**config.mk**
```make
export PLATFORM = ihp-sg13g2
export DESIGN_NAME = uart_tx_feeder_flat
export DESIGN_NICKNAME = d
export VERILOG_FILES = /design/src/rtl/uart_pkg.sv /design/src/rtl/uart_tx_feeder_if.sv /design/src/rtl/sync_fifo.sv /design/src/rtl/uart_tx_feeder.sv /design/src/flat_wrapper.sv
export SDC_FILE = /design/constraint.sdc
export NUM_CORES = 1
export LEC_CHECK = 0
export BUFFER_PORTS_ARGS = -buffer_cell sg13g2_buf_2
export CORE_MARGIN = 22
export CORE_UTILIZATION = 54
export CTS_CLUSTER_DIAMETER = 50
export DETAILED_ROUTE_END_ITERATION = 12
export PLACE_DENSITY = 0.78
export SETUP_SLACK_MARGIN = 0.4
export SLEW_MARGIN = 20
export SYNTH_ARGS = -nofsm -noshare
export SYNTH_HDL_FRONTEND = slang
export SYNTH_HIERARCHICAL = 1
export SYNTH_SLANG_ARGS = --single-unit
export TNS_END_PERCENT = 1
```
**constraint.sdc**
```tcl
create_clock -name clk -period 1.54 [get_ports clk]
set_input_delay 0.308 -clock clk [delete_from_list [all_inputs] [get_ports clk]]
set_output_delay 0.308 -clock clk [all_outputs]
set_load 0.1 [all_outputs]
```
**src/rtl/uart_pkg.sv**
```systemverilog
// Shared definitions for the UART transmit feeder: default geometry,
// acknowledge window length and the issue FSM state encoding.
package uart_pkg;

  localparam int DEPTH_DEF   = 8;
  localparam int WIDTH_DEF   = 8;
  // Cycles the feeder waits in S_ACK for core_busy before assuming the
  // core took (or ignored) the request.
  localparam int ACK_TIMEOUT = 2;

  typedef enum logic [1:0] {
    S_IDLE = 2'd0,
    S_ACK  = 2'd1,
    S_WAIT = 2'd2
  } tx_state_t;

endpackage

```
**src/rtl/uart_tx_feeder_if.sv**
```systemverilog
// Host/core-facing signal bundle of uart_tx_feeder.
//   master : host and UART core side (drives writes, controls, core_busy)
//   slave  : the feeder (drives tx_data/tx_req and the status outputs)
interface uart_tx_feeder_if
  import uart_pkg::*;
#(
  parameter int WIDTH = WIDTH_DEF,
  parameter int CW    = $clog2(DEPTH_DEF) + 1
);
  logic [WIDTH-1:0] wr_data;
  logic             wr_en;
  logic             flush;
  logic             enable;
  logic             clr_ovf;
  logic             core_busy;
  logic [WIDTH-1:0] tx_data;
  logic             tx_req;
  logic             full;
  logic             empty;
  logic [CW-1:0]    count;
  logic             overflow;
  logic             idle;

  modport master (
    output wr_data, wr_en, flush, enable, clr_ovf, core_busy,
    input  tx_data, tx_req, full, empty, count, overflow, idle
  );

  modport slave (
    input  wr_data, wr_en, flush, enable, clr_ovf, core_busy,
    output tx_data, tx_req, full, empty, count, overflow, idle
  );
endinterface

```
**src/rtl/sync_fifo.sv**
```systemverilog
// Synchronous FIFO with occupancy count.
//   clk, rst  : clock, synchronous active-high reset
//   i_push    : enqueue request (i_wdata)
//   i_pop     : dequeue request; o_rdata is the head before the edge
//   i_flush   : empty the FIFO, suppressing push/pop this cycle
//   o_full/o_empty/o_count : occupancy status
//   o_drop    : push refused because full with no same-cycle pop
module sync_fifo
  import uart_pkg::*;
#(
  parameter int DEPTH = DEPTH_DEF,
  parameter int WIDTH = WIDTH_DEF,
  parameter int CW    = $clog2(DEPTH) + 1
) (
  input  logic             clk,
  input  logic             rst,
  input  logic             i_push,
  input  logic             i_pop,
  input  logic             i_flush,
  input  logic [WIDTH-1:0] i_wdata,
  output logic [WIDTH-1:0] o_rdata,
  output logic             o_full,
  output logic             o_empty,
  output logic [CW-1:0]    o_count,
  output logic             o_drop
);
  localparam int AW = $clog2(DEPTH);

  logic [WIDTH-1:0] r_mem [DEPTH];
  logic [AW-1:0]    r_wr_ptr;
  logic [AW-1:0]    r_rd_ptr;
  logic [CW-1:0]    r_count;
  logic             w_push;
  logic             w_pop;

  assign o_full  = (r_count == CW'(DEPTH));
  assign o_empty = (r_count == '0);
  assign o_count = r_count;
  assign o_rdata = r_mem[r_rd_ptr];

  // When full, the slot freed by a same-cycle pop is the one written, since
  // wr_ptr == rd_ptr and the head is read out before the edge.
  assign w_pop  = i_pop && !o_empty && !i_flush;
  assign w_push = i_push && (!o_full || w_pop) && !i_flush;
  assign o_drop = i_push && o_full && !w_pop && !i_flush;

  always_ff @(posedge clk) begin
    if (w_push) r_mem[r_wr_ptr] <= i_wdata;
  end

  // Pointers wrap naturally because DEPTH is a power of two.
  always_ff @(posedge clk) begin
    if (rst || i_flush) begin
      r_wr_ptr <= '0;
      r_rd_ptr <= '0;
      r_count  <= '0;
    end else begin
      if (w_push) r_wr_ptr <= r_wr_ptr + 1'b1;
      if (w_pop)  r_rd_ptr <= r_rd_ptr + 1'b1;
      case ({w_push, w_pop})
        2'b10:   r_count <= r_count + 1'b1;
        2'b01:   r_count <= r_count - 1'b1;
        default: r_count <= r_count;
      endcase
    end
  end
endmodule

```
**src/rtl/uart_tx_feeder.sv**
```systemverilog
// Transmit buffer and issue stage ahead of the UART core transmitter.
// Bytes are queued in sync_fifo and handed to the core one at a time with
// a one-cycle tx_req pulse, waiting out each frame via core_busy.
//   clk, rst : clock, synchronous active-high reset
//   bus      : uart_tx_feeder_if.slave (host writes/controls, core
//              handshake, status: full/empty/count/overflow/idle)
//
// state  | meaning
// S_IDLE | ready; issues head byte when enabled, queued and core idle
// S_ACK  | request sent; up to ACK_TIMEOUT cycles for core_busy to rise
// S_WAIT | core is sending the frame; wait for core_busy to fall
module uart_tx_feeder
  import uart_pkg::*;
#(
  parameter int DEPTH = DEPTH_DEF,
  parameter int WIDTH = WIDTH_DEF,
  parameter int CW    = $clog2(DEPTH) + 1
) (
  input  logic            clk,
  input  logic            rst,
  uart_tx_feeder_if.slave bus
);
  tx_state_t        r_state;
  tx_state_t        w_state_nxt;
  logic [1:0]       r_ack_cnt;
  logic [1:0]       w_ack_cnt_nxt;
  logic             w_issue;
  logic [WIDTH-1:0] r_tx_data;
  logic             r_tx_req;
  logic             r_overflow;
  logic [WIDTH-1:0] w_head;
  logic             w_empty;
  logic             w_full;
  logic [CW-1:0]    w_count;
  logic             w_drop;

  sync_fifo #(.DEPTH(DEPTH), .WIDTH(WIDTH), .CW(CW)) u_fifo (
    .clk     (clk),
    .rst     (rst),
    .i_push  (bus.wr_en),
    .i_pop   (w_issue),
    .i_flush (bus.flush),
    .i_wdata (bus.wr_data),
    .o_rdata (w_head),
    .o_full  (w_full),
    .o_empty (w_empty),
    .o_count (w_count),
    .o_drop  (w_drop)
  );

  always_comb begin
    w_state_nxt   = r_state;
    w_ack_cnt_nxt = r_ack_cnt;
    w_issue       = 1'b0;
    case (r_state)
      S_IDLE: begin
        if (bus.enable && !w_empty && !bus.core_busy && !bus.flush) begin
          w_issue       = 1'b1;
          w_state_nxt   = S_ACK;
          w_ack_cnt_nxt = 2'(ACK_TIMEOUT - 1);
        end
      end
      S_ACK: begin
        if (bus.core_busy)          w_state_nxt   = S_WAIT;
        else if (r_ack_cnt == 2'd0) w_state_nxt   = S_IDLE;
        else                        w_ack_cnt_nxt = r_ack_cnt - 1'b1;
      end
      S_WAIT: begin
        if (!bus.core_busy) w_state_nxt = S_IDLE;
      end
      default: w_state_nxt = S_IDLE;
    endcase
  end

  always_ff @(posedge clk) begin
    if (rst) begin
      r_state   <= S_IDLE;
      r_ack_cnt <= '0;
    end else begin
      r_state   <= w_state_nxt;
      r_ack_cnt <= w_ack_cnt_nxt;
    end
  end

  // tx_data holds the last issued byte until the next issue.
  always_ff @(posedge clk) begin
    if (rst) begin
      r_tx_req  <= 1'b0;
      r_tx_data <= '0;
    end else begin
      r_tx_req <= w_issue;
      if (w_issue) r_tx_data <= w_head;
    end
  end

  // A drop in the same cycle as clr_ovf keeps the flag set.
  always_ff @(posedge clk) begin
    if (rst)              r_overflow <= 1'b0;
    else if (w_drop)      r_overflow <= 1'b1;
    else if (bus.clr_ovf) r_overflow <= 1'b0;
  end

  assign bus.tx_data  = r_tx_data;
  assign bus.tx_req   = r_tx_req;
  assign bus.full     = w_full;
  assign bus.empty    = w_empty;
  assign bus.count    = w_count;
  assign bus.overflow = r_overflow;
  assign bus.idle     = w_empty && (r_state == S_IDLE) && !bus.core_busy;
endmodule

```
**src/flat_wrapper.sv**
```systemverilog
// flat-port wrapper written by rule: the top's interface ports become plain ports
module uart_tx_feeder_flat import uart_pkg::*;
#(
  parameter int DEPTH = DEPTH_DEF,
  parameter int WIDTH = WIDTH_DEF,
  parameter int CW    = $clog2(DEPTH) + 1
)
  (clk, rst, bus_wr_data, bus_wr_en, bus_flush, bus_enable, bus_clr_ovf, bus_core_busy, bus_tx_data, bus_tx_req, bus_full, bus_empty, bus_count, bus_overflow, bus_idle);
  uart_tx_feeder_if #(.WIDTH(WIDTH), .CW(CW)) bus_i ();
  input  logic clk;
  input  logic rst;
  input wire logic [$bits(bus_i.wr_data)-1:0] bus_wr_data;
  input wire logic [$bits(bus_i.wr_en)-1:0] bus_wr_en;
  input wire logic [$bits(bus_i.flush)-1:0] bus_flush;
  input wire logic [$bits(bus_i.enable)-1:0] bus_enable;
  input wire logic [$bits(bus_i.clr_ovf)-1:0] bus_clr_ovf;
  input wire logic [$bits(bus_i.core_busy)-1:0] bus_core_busy;
  output wire logic [$bits(bus_i.tx_data)-1:0] bus_tx_data;
  output wire logic [$bits(bus_i.tx_req)-1:0] bus_tx_req;
  output wire logic [$bits(bus_i.full)-1:0] bus_full;
  output wire logic [$bits(bus_i.empty)-1:0] bus_empty;
  output wire logic [$bits(bus_i.count)-1:0] bus_count;
  output wire logic [$bits(bus_i.overflow)-1:0] bus_overflow;
  output wire logic [$bits(bus_i.idle)-1:0] bus_idle;
  assign bus_i.wr_data = bus_wr_data;
  assign bus_i.wr_en = bus_wr_en;
  assign bus_i.flush = bus_flush;
  assign bus_i.enable = bus_enable;
  assign bus_i.clr_ovf = bus_clr_ovf;
  assign bus_i.core_busy = bus_core_busy;
  assign bus_tx_data = bus_i.tx_data;
  assign bus_tx_req = bus_i.tx_req;
  assign bus_full = bus_i.full;
  assign bus_empty = bus_i.empty;
  assign bus_count = bus_i.count;
  assign bus_overflow = bus_i.overflow;
  assign bus_idle = bus_i.idle;
  uart_tx_feeder #(.DEPTH(DEPTH), .WIDTH(WIDTH), .CW(CW)) u_core (.clk(clk), .rst(rst), .bus(bus_i));
endmodule
```
==> results.json, run 1 <==
{
  "outcome": "finished, violations left",
  "violations": "fanout limit",
  "post-route-cell-area_mm2": 0.009607,
  "rsz0062_at_grt": "true",
  "hold_buffers": 0,
  "pwr-share-comb_pct": 5.5,
  "cts_max_path_buffers": 2,
  "fillers": 629,
  "p_per_area_mw_per_mm2": 532.8,
  "synth-seq-cells": 91,
  "nets": 508,
  "finalPower_mw": 5.118,
  "yosysWarnings": 5,
  "required_ns": 1.74,
  "netSwitchingFraction_pct": 15.37,
  "worstSetupPathType": "reg2reg",
  "drtIter0Drc": 122,
  "overflow": 0,
  "synth_top_area_cell": "dfrbpq_1",
  "synthCells": 317,
  "worst_pin_slew_ns": 0.3330,
  "drv_fanout": 1,
  "crit_fanout": 5,
  "setup_viol": 0,
  "detail-route-antenna-nets": 0,
  "synth-seq-area-share_pct": 57.01,
  "root_buffer": "buf_4",
  "tapCellCount": 0,
  "p_leak_nw": 338.7,
  "slew_headroom_pct": 86.72,
  "num_rows": 31,
  "cts_buffers": 17,
  "dp.cells": 463,
  "htree_num_levels": 4,
  "netlist_area_mm2": 0.007820,
  "clk_pin_slew_ns": 0.04,
  "critPathCaptureType": "flip-flop",
  "hold_violations": 0,
  "antenna_cells": 0,
  "cts_tree": "built",
  "drive_gt1_share_pct": 16.60,
  "hold_path.startpoint": "rst",
  "final_cell_mix": "tiehi (91), dfrbpq_1 (85), mux2_1 (83)",
  "die_x_um": 164.3,
  "antenna_found_initial": 0,
  "clock_latency_ns": 0.34,
  "ir_worst_vdd_v": 0.008869,
  "fmax_mhz": 682.9,
  "skew_ns": 0.01010,
  "drtPass1Iterations": 4,
  "ios": 32,
  "totalWireLength_um": 12560,
  "grt_max_degree": 17,
  "power.internal_mw": 4.332,
  "dieArea_mm2": 0.02701,
  "dpl_cell_area_mm2": 0.009016,
  "wl_per_cell_um": 24.82,
  "slew_viol_final": 0,
  "syn2layout_area_growth_pct": 22.85,
  "cap_viol_max_count": 0,
  "worstSetupStartpoint": "u_core/r_state[0]",
  "ys_top_cells_by_area": "dfrbpq_1 (57%), mux2_1 (19%), mux4_1 (7.8%), nor2b_1 (2.1%), nor2_1 (1.8%)",
  "grt_use_total_pct": 6.596,
  "core_area_mm2": 0.01406,
  "drc": 0,
  "ys_types": 34,
  "critPathLaunchType": "flip-flop",
  "gp_congestion": 0.4871,
  "die_y_um": 164.3,
  "portBuffers": 31,
  "fin_crit_ns": 1.464,
  "start_util_pct": 55.61,
  "p_clk_share_pct": 29.0,
  "viasPerCell": 5.547,
  "critPathArrivalTime_ns": 1.66,
  "num_vias": 2807,
  "worstReg2RegStart": "u_core/r_state[0]",
  "grt_pass1_vias": 2927,
  "final_common_cell": "tiehi",
  "instances_no_fill": 506,
  "dp_hpwl_um": 9275,
  "syn_area_per_cell_um2": 24.67,
  "final.period_utilization_pct": 95.09,
  "switchingPower_uw": 786.5,
  "clock_sinks": 91,
  "synth_top_area_share_pct": 57.01,
  "grt_pass1_wl_um": 19590,
  "hold_class": "in2reg",
  "seqPwrFrac_pct": 65.5
}
==> power groups by stage <==
stage / clock (mW) / combinational (mW) / sequential (mW)
after floorplan: 0 / 0.192 / 3.39
after global placement: 0 / 0.270 / 3.38
after detailed placement: 0 / 0.276 / 3.39
after CTS: 1.51 / 0.280 / 3.35
after global routing: 1.59 / 0.310 / 3.36
final: 1.49 / 0.282 / 3.35
==> final timing paths <==
check | slack, ns | end | cells past startpoint
worst max-delay path | 0.08 | u_core/r_ack_cnt[0] | 12
worst min-delay path | 0.14 | u_core/r_ack_cnt[0] | 2
worst max register to register | 0.08 | u_core/r_ack_cnt[0] | 12
worst min register to register | 0.31 | u_core/bus.overflow | 2
==> sequential cells by signal, summed over array words and instances, names as in the netlist, named ones only <==
signal                  count
u_core/u_fifo/r_mem        64
u_core/bus.tx_data          8
u_core/u_fifo/o_count       4
u_core/u_fifo/r_rd_ptr      3
u_core/u_fifo/r_wr_ptr      3
u_core/r_ack_cnt            2
u_core/r_state              2
u_core/bus.overflow         1
u_core/bus.tx_req           1
==> critical path, cell delays in order, from the launching register on <==
cell	delay, ns
dfrbpq_2	0.21
nor3_2	0.11
nand3_1	0.18
buf_1	0.11
buf_1	0.06
buf_1	0.07
buf_1	0.06
buf_1	0.06
buf_1	0.07
buf_1	0.07
buf_1	0.06
buf_1	0.09
a221oi_1	0.16
==> final cells by class <==
type | instances | area (um^2) | area share (%)
Clock buffer | 27 | 464.5 | 4.835
Clock inverter | 5 | 27.22 | 0.2833
Inverter | 9 | 54.43 | 0.5666
Multi-Input combinational cell | 200 | 3141 | 32.69
Sequential cell | 91 | 4469 | 46.52
Tie cell | 91 | 660.4 | 6.874
Timing Repair Buffer | 83 | 791.1 | 8.234
==> synth_stat cells <==
library cell  number
nor3_2             2
mux2_2             1
dfrbpq_1          91
or2_2              2
o21ai_1            4
nor2_1            19
and4_1             1
nor3_1             7
buf_8              1
nand3_1            6
inv_1              8
nand3b_1           1
buf_2              3
and2_1             5
xnor2_1            6
nand2_2            2
mux4_1            16
a221oi_1           2
nor2b_2            2
tiehi              2
nand4_1            2
nor4_1             4
mux2_1            83
buf_4              5
a21oi_1            5
nand2b_2           1
or2_1              1
nor2b_1           18
buf_1              6
and3_1             1
xor2_1             4
nand2_1            3
nand2b_1           2
inv_4              1
==> per-layer routing <==
layer	part of all wire, %	track usage [%]	wire length (um)
Metal2	55	17.29	6864
Metal3	43	9.984	5456
Metal4	1.9	0	237
Metal5	0	0	0
==> repair_timing <==
| item | CTS | global route |
|---|---|---|
| pin swaps | 2 | 2 |
| setup buffers | 9 | 2 |
| gates resized for setup | 6 | 0 |
| endpoints found under the hold margin | 0 | 0 |
| setup endpoints to repair | 93 | 96 |
==> logic make-up (layout without fill, tap and decap cells) <==
family | after synthesis | in the layout | share of synthesized area, %
AO/OA/AOI/OAI | 11 | 11 | 1.415
multiplexers | 100 | 100 | 27.31
buffers and inverters | 24 | 124 | 2.831
AND/OR/NAND/NOR | 79 | 79 | 9.397
XOR/XNOR | 10 | 10 | 1.856
flip-flops | 91 | 91 | 57.01
other | 2 | 91 | 0.1856
==> stage by stage <==
stage	hold slack (ns)	TNS [ns]	utilization [%]	setup slack [ns]
after floorplan	0.2662	-58.53	-	-0.7922
after global placement	0.2786	0	64.12	0.002130
after detailed placement	0.2922	-0.6960	64.12	-0.03592
after CTS	0.1354	0	68.22	0.1119
after global routing	0.1331	-0.1289	68.32	-0.01929
final	0.1422	0	68.32	0.07569
Note: power is estimated with default switching activity, not from simulation.
==> run 2: changes to the inputs <==
--- a/config.mk
+++ b/config.mk
@@ -7,10 +7,9 @@
 export LEC_CHECK = 0
 export BUFFER_PORTS_ARGS = -buffer_cell sg13g2_buf_2
 export CORE_MARGIN = 22
-export CORE_UTILIZATION = 54
+export CORE_UTILIZATION = 30
 export CTS_CLUSTER_DIAMETER = 50
 export DETAILED_ROUTE_END_ITERATION = 12
-export PLACE_DENSITY = 0.78
 export SETUP_SLACK_MARGIN = 0.4
 export SLEW_MARGIN = 20
 export SYNTH_ARGS = -nofsm -noshare
==> run 2 against run 1 <==
  * The flow still finishes with violations (fanout limit)
  * Total power up 18%
  * Clock power grew 60%
  * Cell count shrank 3.8%
  * Die area grew 56%
  * Sequential share of layout area is 1.2 points lower
  * First-iteration DRC count shrank 11%
  * Design area increased by 2.6%
  * Worst setup slack improved by 0.073 ns
  * Combinational power hardly changed
  * Non-clock buffer count fell by 19
  * Fmax up 5.3%
  * Largest cell class unchanged
==> results.json, run 2 (synthesized netlist as in run 1, its figures left out) <==
{
  "cap_viol_max_count": 0,
  "worstReg2RegStart": "u_core/r_state[1]",
  "required_ns": 1.72,
  "drtIter0Drc": 108,
  "fin_util_pct": 38.51,
  "metal4_length_um": 197,
  "start_util_pct": 30.54,
  "slew_viol_final": 0,
  "worstSetupStartpoint": "u_core/r_state[1]",
  "p_per_area_mw_per_mm2": 610.7,
  "clock_latency_ns": 0.30,
  "final.period_utilization_pct": 90.33,
  "regMostFlops": "u_core/u_fifo/r_mem",
  "setup_viol": 0,
  "nets": 489,
  "critPathLaunchType": "flip-flop",
  "hold_violations": 0,
  "drtPass1Iterations": 4,
  "cts_tree": "built",
  "fin_crit_ns": 1.391,
  "crit_chain": "nor3_2 -> nand3_1 -> inv_4 -> nand2b_2 -> nand3_1 -> nor2b_2 -> nand4_1 -> buf_8 -> mux2_1",
  "dpl_cell_area_mm2": 0.008950,
  "num_vias": 2714,
  "detail-route-antenna-nets": 0,
  "rsz0062_at_grt": "true",
  "dieArea_mm2": 0.04221,
  "final_cell_mix": "tiehi (91), dfrbpq_1 (85), mux2_1 (83)",
  "slowest_stage": "dfrbpq_2",
  "crit_fanout": 8,
  "viasPerCell": 5.573,
  "wl_metal3_um": 5844,
  "p_leak_nw": 1051,
  "post-route-cell-area_mm2": 0.009861,
  "grt_pass1_vias": 2956,
  "ios": 32,
  "wl_per_cell_um": 26.38,
  "clk_pin_slew_ns": 0.03,
  "finalPower_mw": 6.022,
  "ir_worst_vdd_v": 0.007291,
  "totalWireLength_um": 12850,
  "final_common_cell": "tiehi",
  "fmax_mhz": 718.9,
  "setup_slack_ns": 0.1490,
  "tapCellCount": 0,
  "gp_congestion": 0.4797,
  "worst_pin_slew_ns": 0.3057,
  "syn2layout_area_growth_pct": 26.10,
  "dp_hpwl_um": 9374,
  "crit_path_end": "u_core/u_fifo/r_mem[6][7]",
  "post-place-ws_ns": -0.004182,
  "antenna_found_initial": 0,
  "drc": 0,
  "htree_num_levels": 4,
  "r2r.worst_path.cells": 9,
  "cts_buffers": 17,
  "hold_buffers": 0,
  "die_x_um": 205.5,
  "cpMostUsedCell": "nand3_1",
  "metal2Wirelength_um": 6790,
  "die_y_um": 205.5,
  "portBuffers": 31,
  "grt_max_degree": 17,
  "worstReg2RegEnd": "u_core/u_fifo/r_mem[6][7]",
  "skew_ns": 0.006038,
  "fin_tns_setup_ns": 0,
  "whs_ns": 0.2206,
  "dp.cells": 451,
  "root_buffer": "buf_8",
  "max_stage_delay_ns": 0.21,
  "grt_use_total_pct": 4.243,
  "num_rows": 42,
  "largest_register_ffs": 64,
  "core_area_mm2": 0.02560,
  "violations": "fanout limit",
  "worstSetupPathType": "reg2reg",
  "hold_class": "in2reg",
  "outcome": "finished, violations left",
  "slew_headroom_pct": 87.81,
  "drv_fanout": 1,
  "instances_no_fill": 487,
  "cts_max_path_buffers": 2,
  "clock_sinks": 91,
  "drive_gt1_share_pct": 16.63,
  "reg2reg_slack_ns": 0.15,
  "critPathCaptureType": "flip-flop",
  "antenna_cells": 0,
  "grt_pass1_wl_um": 19890,
  "overflow": 0,
  "critPathArrivalTime_ns": 1.57
}
==> run 2: changes by cell type in the layout (fill, tap and decap cells not counted) <==
cell    change
buf_2       -2
buf_8      -10
buf_1      -16
buf_16     +16
buf_4       -7
==> run 2: worst min-delay path by stage <==
stage | startpoint | end | slack [ns] | cells after the start
final | bus_clr_ovf | u_core/bus.overflow | 0.22 | 4
after global routing | bus_enable | u_core/r_state[0] | 0.21 | 3
after CTS | bus_clr_ovf | u_core/bus.overflow | 0.20 | 4
after detailed placement | u_core/r_ack_cnt[1] | u_core/r_ack_cnt[1] | 0.29 | 2
after global placement | u_core/r_ack_cnt[1] | u_core/r_ack_cnt[1] | 0.28 | 2
after floorplan | u_core/r_ack_cnt[1] | u_core/r_ack_cnt[1] | 0.27 | 2
==> run 2: critical path: cells and delay by family (launching register included) <==
kind	cells	cell delay [ns]
buffers and inverters	2	0.20
DFF	1	0.21
muxes	1	0.14
and+or+nand+nor	6	0.73
==> run 2: cell type report <==
| cell class | instances | area (um^2) |
|---|---|---|
| clock buffer | 27 | 821.9 |
| clock inverter | 5 | 27.22 |
| fill | 1532 | 15740 |
| inverter | 9 | 54.43 |
| multi-input combinational | 200 | 3141 |
| sequential | 91 | 4469 |
| tie | 91 | 660.4 |
| timing repair buffer | 64 | 687.7 |
==> run 2: power breakdown <==
part,total [mW],switching [mW],internal (mW)
Clock,2.38,0.747,1.64
Combinational,0.279,0.134,0.145
Sequential,3.36,0.0332,3.32
==> run 2: metal layers <==
metal   global-route usage [%]  share of wire, %
Metal5                       0              0.11
Metal4                 0.05264               1.5
Metal3                   7.076                45
Metal2                   10.18                53
==> run 2: repair_timing <==
action,in CTS,in global routing
resized for setup,5,3
setup buffers,2,2
pin swaps,2,2
setup endpoints to repair,92,93
==> run 3: changes to the inputs <==
--- a/config.mk
+++ b/config.mk
@@ -7,7 +7,7 @@
 export LEC_CHECK = 0
 export BUFFER_PORTS_ARGS = -buffer_cell sg13g2_buf_2
 export CORE_MARGIN = 22
-export CORE_UTILIZATION = 30
+export CORE_UTILIZATION = 35
 export CTS_CLUSTER_DIAMETER = 50
 export DETAILED_ROUTE_END_ITERATION = 12
 export SETUP_SLACK_MARGIN = 0.4
==> run 3 against run 2 <==
  * The run still ends with fanout limit unresolved
  * First-iteration DRC count down 4.6%
  * Critical path depth up 3
  * Flip-flop and latch count unchanged
  * Fmax down 1.1%
  * Utilization up 6.6 points
  * Sequential power about the same
  * Total power about the same
  * Clock skew about the same
  * Routed wire length down 0.73%
  * Critical endpoint is now u_core/r_ack_cnt[0]
  * Highest routed layer unchanged
==> results.json, run 3 (synthesized netlist as in run 1, its figures left out) <==
{
  "dp_hpwl_um": 9048,
  "slew_headroom_pct": 87.51,
  "cts_buffers": 17,
  "grt_max_degree": 17,
  "final.period_utilization_pct": 91.30,
  "ios": 32,
  "cp_num_buf_inv": 9,
  "die_y_um": 193.5,
  "hold_violations": 0,
  "grt_use_total_pct": 4.799,
  "crit_chain": "nor3_2 -> nand3_1 -> buf_1 -> buf_1 -> buf_1 -> buf_1 -> buf_1 -> buf_1 -> buf_1 -> buf_1 -> buf_1 -> a221oi_1",
  "htree_num_levels": 4,
  "start_util_pct": 35.53,
  "crit_fanout": 3,
  "r2r.worst_path.cells": 12,
  "post-route-cell-area_mm2": 0.009934,
  "cap_viol_max_count": 0,
  "core_area_mm2": 0.02201,
  "wl_metal3_um": 6040,
  "violations": "fanout limit",
  "path_delay_family": "buffers and inverters",
  "clk_pin_slew_ns": 0.03,
  "tapCellCount": 0,
  "final_common_cell": "tiehi",
  "regMostFlops": "u_core/u_fifo/r_mem",
  "overflow": 0,
  "worst_pin_slew_ns": 0.3132,
  "cp_num_cells": 12,
  "drc": 0,
  "dieArea_mm2": 0.03743,
  "clock_latency_ns": 0.29,
  "critPathCaptureType": "flip-flop",
  "setup_viol": 0,
  "grt_pass1_vias": 2908,
  "antenna_cells": 0,
  "die_x_um": 193.5,
  "required_ns": 1.69,
  "metal2Wirelength_um": 6563,
  "dpl_cell_area_mm2": 0.008927,
  "nets": 502,
  "num_vias": 2699,
  "totalWireLength_um": 12750,
  "detail-route-antenna-nets": 0,
  "gp_congestion": 0.4667,
  "ir_worst_vdd_v": 0.008233,
  "drv_fanout": 1,
  "critPathArrivalTime_ns": 1.56,
  "p_leak_nw": 816.0,
  "metal4_length_um": 134,
  "portBuffers": 31,
  "reg2reg_slack_ns": 0.13,
  "worstSetupPathType": "reg2reg",
  "largest_register_ffs": 64,
  "drtIter0Drc": 103,
  "root_buffer": "buf_8",
  "critPathLaunchType": "flip-flop",
  "drtPass1Iterations": 5,
  "viasPerCell": 5.398,
  "skew_ns": 0.006209,
  "wl_per_cell_um": 25.51,
  "fin_crit_ns": 1.406,
  "outcome": "finished, violations left",
  "clock_sinks": 91,
  "grt_pass1_wl_um": 19750,
  "max_stage_delay_ns": 0.19,
  "finalPower_mw": 6.025,
  "hold_class": "in2reg",
  "drive_gt1_share_pct": 16.80,
  "cpMostUsedCell": "buf_1",
  "top_layer": "Metal5",
  "num_rows": 39,
  "cts_tree": "built",
  "cts_max_path_buffers": 2,
  "hold_depth": 4,
  "slew_viol_final": 0,
  "syn2layout_area_growth_pct": 27.03,
  "fin_util_pct": 45.14,
  "antenna_found_initial": 0,
  "p_per_area_mw_per_mm2": 606.6,
  "fmax_mhz": 711.2,
  "final_cell_mix": "tiehi (91), dfrbpq_1 (85), mux2_1 (83)",
  "slowest_stage": "dfrbpq_2",
  "rsz0062_at_grt": "true",
  "whs_ns": 0.2290
}
## run 3: final timing paths
| check | end | start |
|---|---|---|
| hold reg to reg | u_core/r_ack_cnt[1] | u_core/r_ack_cnt[1] |
| setup / recovery | u_core/r_ack_cnt[0] | u_core/r_state[1] |
| setup reg to reg | u_core/r_ack_cnt[0] | u_core/r_state[1] |
| hold / removal | u_core/bus.overflow | bus_clr_ovf |
## run 3: tightest hold or removal path: cells and delay by family
| family | cells | cell delay, ns |
|---|---|---|
| AO/OA/AOI/OAI | 1 | 0.07 |
| AND/OR/NAND/NOR | 1 | 0.03 |
| buffers and inverters | 2 | 0.08 |
## run 3: metal layers
| layer | track usage (%) | vias to the layer above |
|---|---|---|
| Metal1 | - | 1481 |
| Metal2 | 11.48 | 1183 |
| Metal4 | 0 | 4 |
| Metal3 | 8.089 | 31 |
| Metal5 | 0 | - |
## run 3: repair_timing
item / CTS / global route
gates resized for setup: 12 / 0
gates cloned: 0 / 0
setup buffers: 10 / 4
hold buffers: 0 / 0
pin swaps: 4 / 6
endpoints found under the setup margin: 93 / 95
## run 3: stage by stage
stage | TNS (ns) | worst slack, ns | cells
2_1_floorplan | -58.53 | -0.7922 | 406
3_3_place_gp | 0 | 0.02853 | 454
3_5_place_dp | 0 | 0.005354 | 454
4_1_cts | 0 | 0.1600 | 496
5_1_grt | 0 | 0.03953 | 500
6_report | 0 | 0.1339 | 500
## run 3: where the power goes
group	internal [mW]	total, mW	switching [mW]
registers	3.32	3.36	0.0330
clock network	1.64	2.39	0.749
logic	0.149	0.282	0.133
total	5.11	6.03	0.915
## run 3: final cells by class
class,count,area [um^2]
clock buffers,27,821.9
clock inverters,5,27.22
fillers,1261,12070
inverters,9,54.43
multi-input cells,200,3141
flip-flops and latches,91,4469
tie cells,91,660.4
repair buffers,77,760.2
